<file path="config.mk">
export PLATFORM = ihp-sg13g2
export DESIGN_NAME = mux_2by1_inout_5bit
export DESIGN_NICKNAME = d
export VERILOG_FILES = /design/src/rtl/mux_2by1_inout_5bit.sv
export SDC_FILE = /design/constraint.sdc
export NUM_CORES = 1
export LEC_CHECK = 0
export BUFFER_PORTS_ARGS = -buffer_cell sg13g2_buf_4
export CAP_MARGIN = 10
export CELL_PAD_IN_SITES_DETAIL_PLACEMENT = 1
export CELL_PAD_IN_SITES_GLOBAL_PLACEMENT = 1
export CORE_AREA = 17 17 80 83
export DETAILED_ROUTE_END_ITERATION = 8
export DIE_AREA = 0 0 97 100
export PLACE_DENSITY_LB_ADDON = 0.1
export SLEW_MARGIN = 20
export SYNTH_ARGS = -nofsm -noshare
export SYNTH_HDL_FRONTEND = slang
export SYNTH_SLANG_ARGS = --single-unit
</file>
<file path="constraint.sdc">
create_clock -name clk -period 0.8 [get_ports clk]
set_input_delay 0.08 -clock clk [delete_from_list [all_inputs] [get_ports clk]]
set_output_delay 0.08 -clock clk [all_outputs]
set_load 0.01 [all_outputs]
</file>
<file path="src/rtl/mux_2by1_inout_5bit.sv">
// Registered 2:1 mux for register-address fields, steered by the datapath control word.
// One control bit picks input1/input2; another freezes the output register.
module mux_2by1_inout_5bit #(
    parameter int WIDTH    = 5,
    parameter int CTRL_W   = 18,
    parameter int SEL_BIT  = 2,
    parameter int HOLD_BIT = 17
) (
    input  logic              clk,
    input  logic              rst,
    input  logic [WIDTH-1:0]  input1,
    input  logic [WIDTH-1:0]  input2,
    input  logic [CTRL_W-1:0] select,
    output logic [WIDTH-1:0]  out,
    output logic              valid
);

    logic sel_bit;
    logic hold_bit;

    assign sel_bit  = select[SEL_BIT];
    assign hold_bit = select[HOLD_BIT];

    // An unknown sel_bit merges the two inputs bitwise, so X is not masked
    always_ff @(posedge clk or posedge rst) begin
        if (rst) begin
            out   <= '0;
            valid <= 1'b0;
        end else if (!hold_bit) begin
            out   <= sel_bit ? input2 : input1;
            valid <= 1'b1;
        end
    end

endmodule

</file>
======== Word level (Yosys, flattened, before mapping) ========
Cells that the tools add are included.
word-level totals
  flip-flop bits (word level) ............. 6
  input port bits ......................... 30
  output and inout bits ................... 6
  word-level logic and storage cells ...... 3
operators by class
  mux-type cells .......................... 1
operator list
  operator           number
  5-bit two-way mux  1

======== Depth between registers and ports, before layout ========
  word-level depth ........................ 1
  depth in mapped cells ................... 2

======== Worst setup path before layout ========
Ideal clock, no wire load.
  kind .................................... input -> register
  from .................................... input port select[2]
  to ...................................... register out[0]
  library setup time ...................... 0.122 ns
  arrival ................................. 0.321 ns
  setup slack ............................. 0.357 ns
  stages .................................. 2
  cell sequence ........................... mux2_1 -> mux2_1
between the ends
  word-level cells in the longest chain between the ends .. 1
ends and longest elaborated chain
  what                    RTL line  text
  start: declaration      13        input logic [CTRL_W-1:0] select,
  5-bit two-way mux       30        out <= sel_bit ? input2 : input1;
  end signal: assignment  30
  end: declaration        14        output logic [WIDTH-1:0] out,
No other way between the ends.
A chain may end at the register's enable or synchronous reset.

======== Worst setup path after layout ========
  from .................................... register out[4]
  to ...................................... output port out[4]
No word-level cell between the ends.

==> results.toml <==
[timing]
rsz0062_at_grt = "no"
setup_viol = 0
min_period_ns = 0.527
fin_crit_sh = 0.658
slew_violations = 0
fin_tns_setup_ns = 0
slew_headroom = 0.929
drv_fanout = 0
hold_viol = 0
max_freq_mhz = 1900
finClkSkew_ns = 0
tightestPinTransition_ns = 0.177

[clocking]
cts_hold_buf = 0
clock_latency_ns = 0.15
htreeDepth = 1
clockBufferDepth = 2
clk_pin_slew_ns = 0.04
cts_resized = 0
root_buffer = "buf_2"
post-cts-setup-buffer-count = 0
numCtsBuffers = 3
clock_sinks = 6
cts_tree = "built"

[synthesis]
netlist_instances = 18
yosysMostFrequentCell = "mux2_1"
yosysTopAreaCell = "dfrbpq_1"
synth_cell_types = 4
netlist_top_cells_area = "dfrbpq_1 60%, mux2_1 37%, nand2b_1 1.9%, inv_1 1.1%"
synth-seq-cells = 6
synth_top_area_frac = 0.600
synth_ff_type = "dfrbpq_1"
ys_warn_count = 1
syn_nets = 48
ys_top_cells_by_count = "10 x mux2_1, 6 x dfrbpq_1, 1 x inv_1, 1 x nand2b_1"
avgSynthCellArea_sq_um = 27.2
synth-seq-area-share = 0.600
syn_area_sq_um = 490

[floorplanning]
num_rows = 16
die_h_um = 100
coreArea_sq_um = 3770
n_tap_cell = 0
dieWidth_um = 97
die-area_sq_um = 9700
start_util = 0.130
ioPinCount = 36

[finish]
fin_util = 0.210
n_antenna_cell = 0
area_growth_pct = 61.9
drive_gt1_frac = 0.550
finalNetCount = 72

[setup_path]
cp_top_family = "flip-flops"
critPathSlowestCell = "dfrbpq_1"
crit_type = "register to primary output"
max_stage_delay_ns = 0.20
path_cells = "buf_4"
required_ns = 0.72
worstSetupEndpointType = "primary output"
timing.critical_path.from_type = "register"
path_depth = 1
path_buf_inv = 1
crit_arrival_ns = 0.45
reg2reg_depth = 1
path_max_fanout = 2

[routing]
top_layer_used = "Metal3"
dr_wl_metal4_um = 0
wl_metal2_um = 644
wl_metal3_um = 616
vias = 188
firstDrtPassIters = 2
avgRoutedWirePerCell_um = 31.5
drt_wl_total_mm = 1.26
post-route-drc-count = 0
drt_iter0_drc = 2
vias_per_cell = 4.70
antenna_left = 0

[power]
vdd_drop_max_uv = 3230
cellLeakagePower_nw = 188
powerDensity_nw_per_um2 = 892

[place]
portBuffers = 19
dp_hpwl_mm = 1.09
place_congestion = 0.503

[grt]
grt_pass1_vias = 238
grt_use_total = 0.0207
grt_antenna_before_repair = 0
grt_pass1_wl_mm = 1.81
grt_max_degree = 7
overflow = 0

[status]
status = "completed"

[hold_path]
whs_path_depth = 2
hold_class = "input pin to register"

[run]
cap_violations = 0
[metal layers]
layer / global-route usage / vias up
Metal1: - / 114
Metal2: 0.0501 / 74
Metal3: 0.0349 / 0
Metal4: 0 / 0
Metal5: 0 / -
[area by class of cell]
class                      instances  area (sq um)
clock buffer                       3          27.2
fill                             283          2980
inverter                           1          5.44
multi-input combinational         11           191
sequential                         6           294
timing repair buffer              19           276
[flip-flops by register name, summed over array words and instances (netlist names)]
signal	count
out	5
valid	1
[metrics by stage]
step           cell area, sq um  power, mW  setup WS (ns)  hold slack, ns  cells
2_1_floorplan               490      0.483          0.357           0.153     18
3_3_place_gp                766      0.567          0.239           0.262     37
3_5_place_dp                766      0.569          0.227           0.263     37
4_1_cts                     793      0.717          0.264           0.108     40
5_1_grt                     793      0.732          0.241           0.112     40
6_report                    793      0.707          0.273           0.109     40
[kinds of logic after synthesis]
group / synth area share
muxes: 0.370
and+or+nand+nor: 0.0185
buffers and inverters: 0.0111
DFF: 0.600
[final timing paths]
check	start	endpoint	slack [ns]
max	out[4]	out[4]	0.27
min	select[17]	valid	0.11
max reg2reg	out[4]	out[4]	0.39
min reg2reg	valid	valid	0.29
max in group asynchronous	rst	out[2]	0.51
min in group asynchronous	rst	valid	0.27
[cells in the final DEF, fill, tap and decap left out]
master	n
buf_2	3
buf_4	19
dfrbpq_1	6
inv_1	1
mux2_1	10
nand2b_1	1
[power breakdown]
group | switching, mW | internal [mW] | total [mW]
registers | 0.0111 | 0.428 | 0.439
logic | 0.0347 | 0.0871 | 0.122
clock network | 0.0718 | 0.0737 | 0.146
total | 0.118 | 0.589 | 0.707
(Power assumes the default switching activity.)
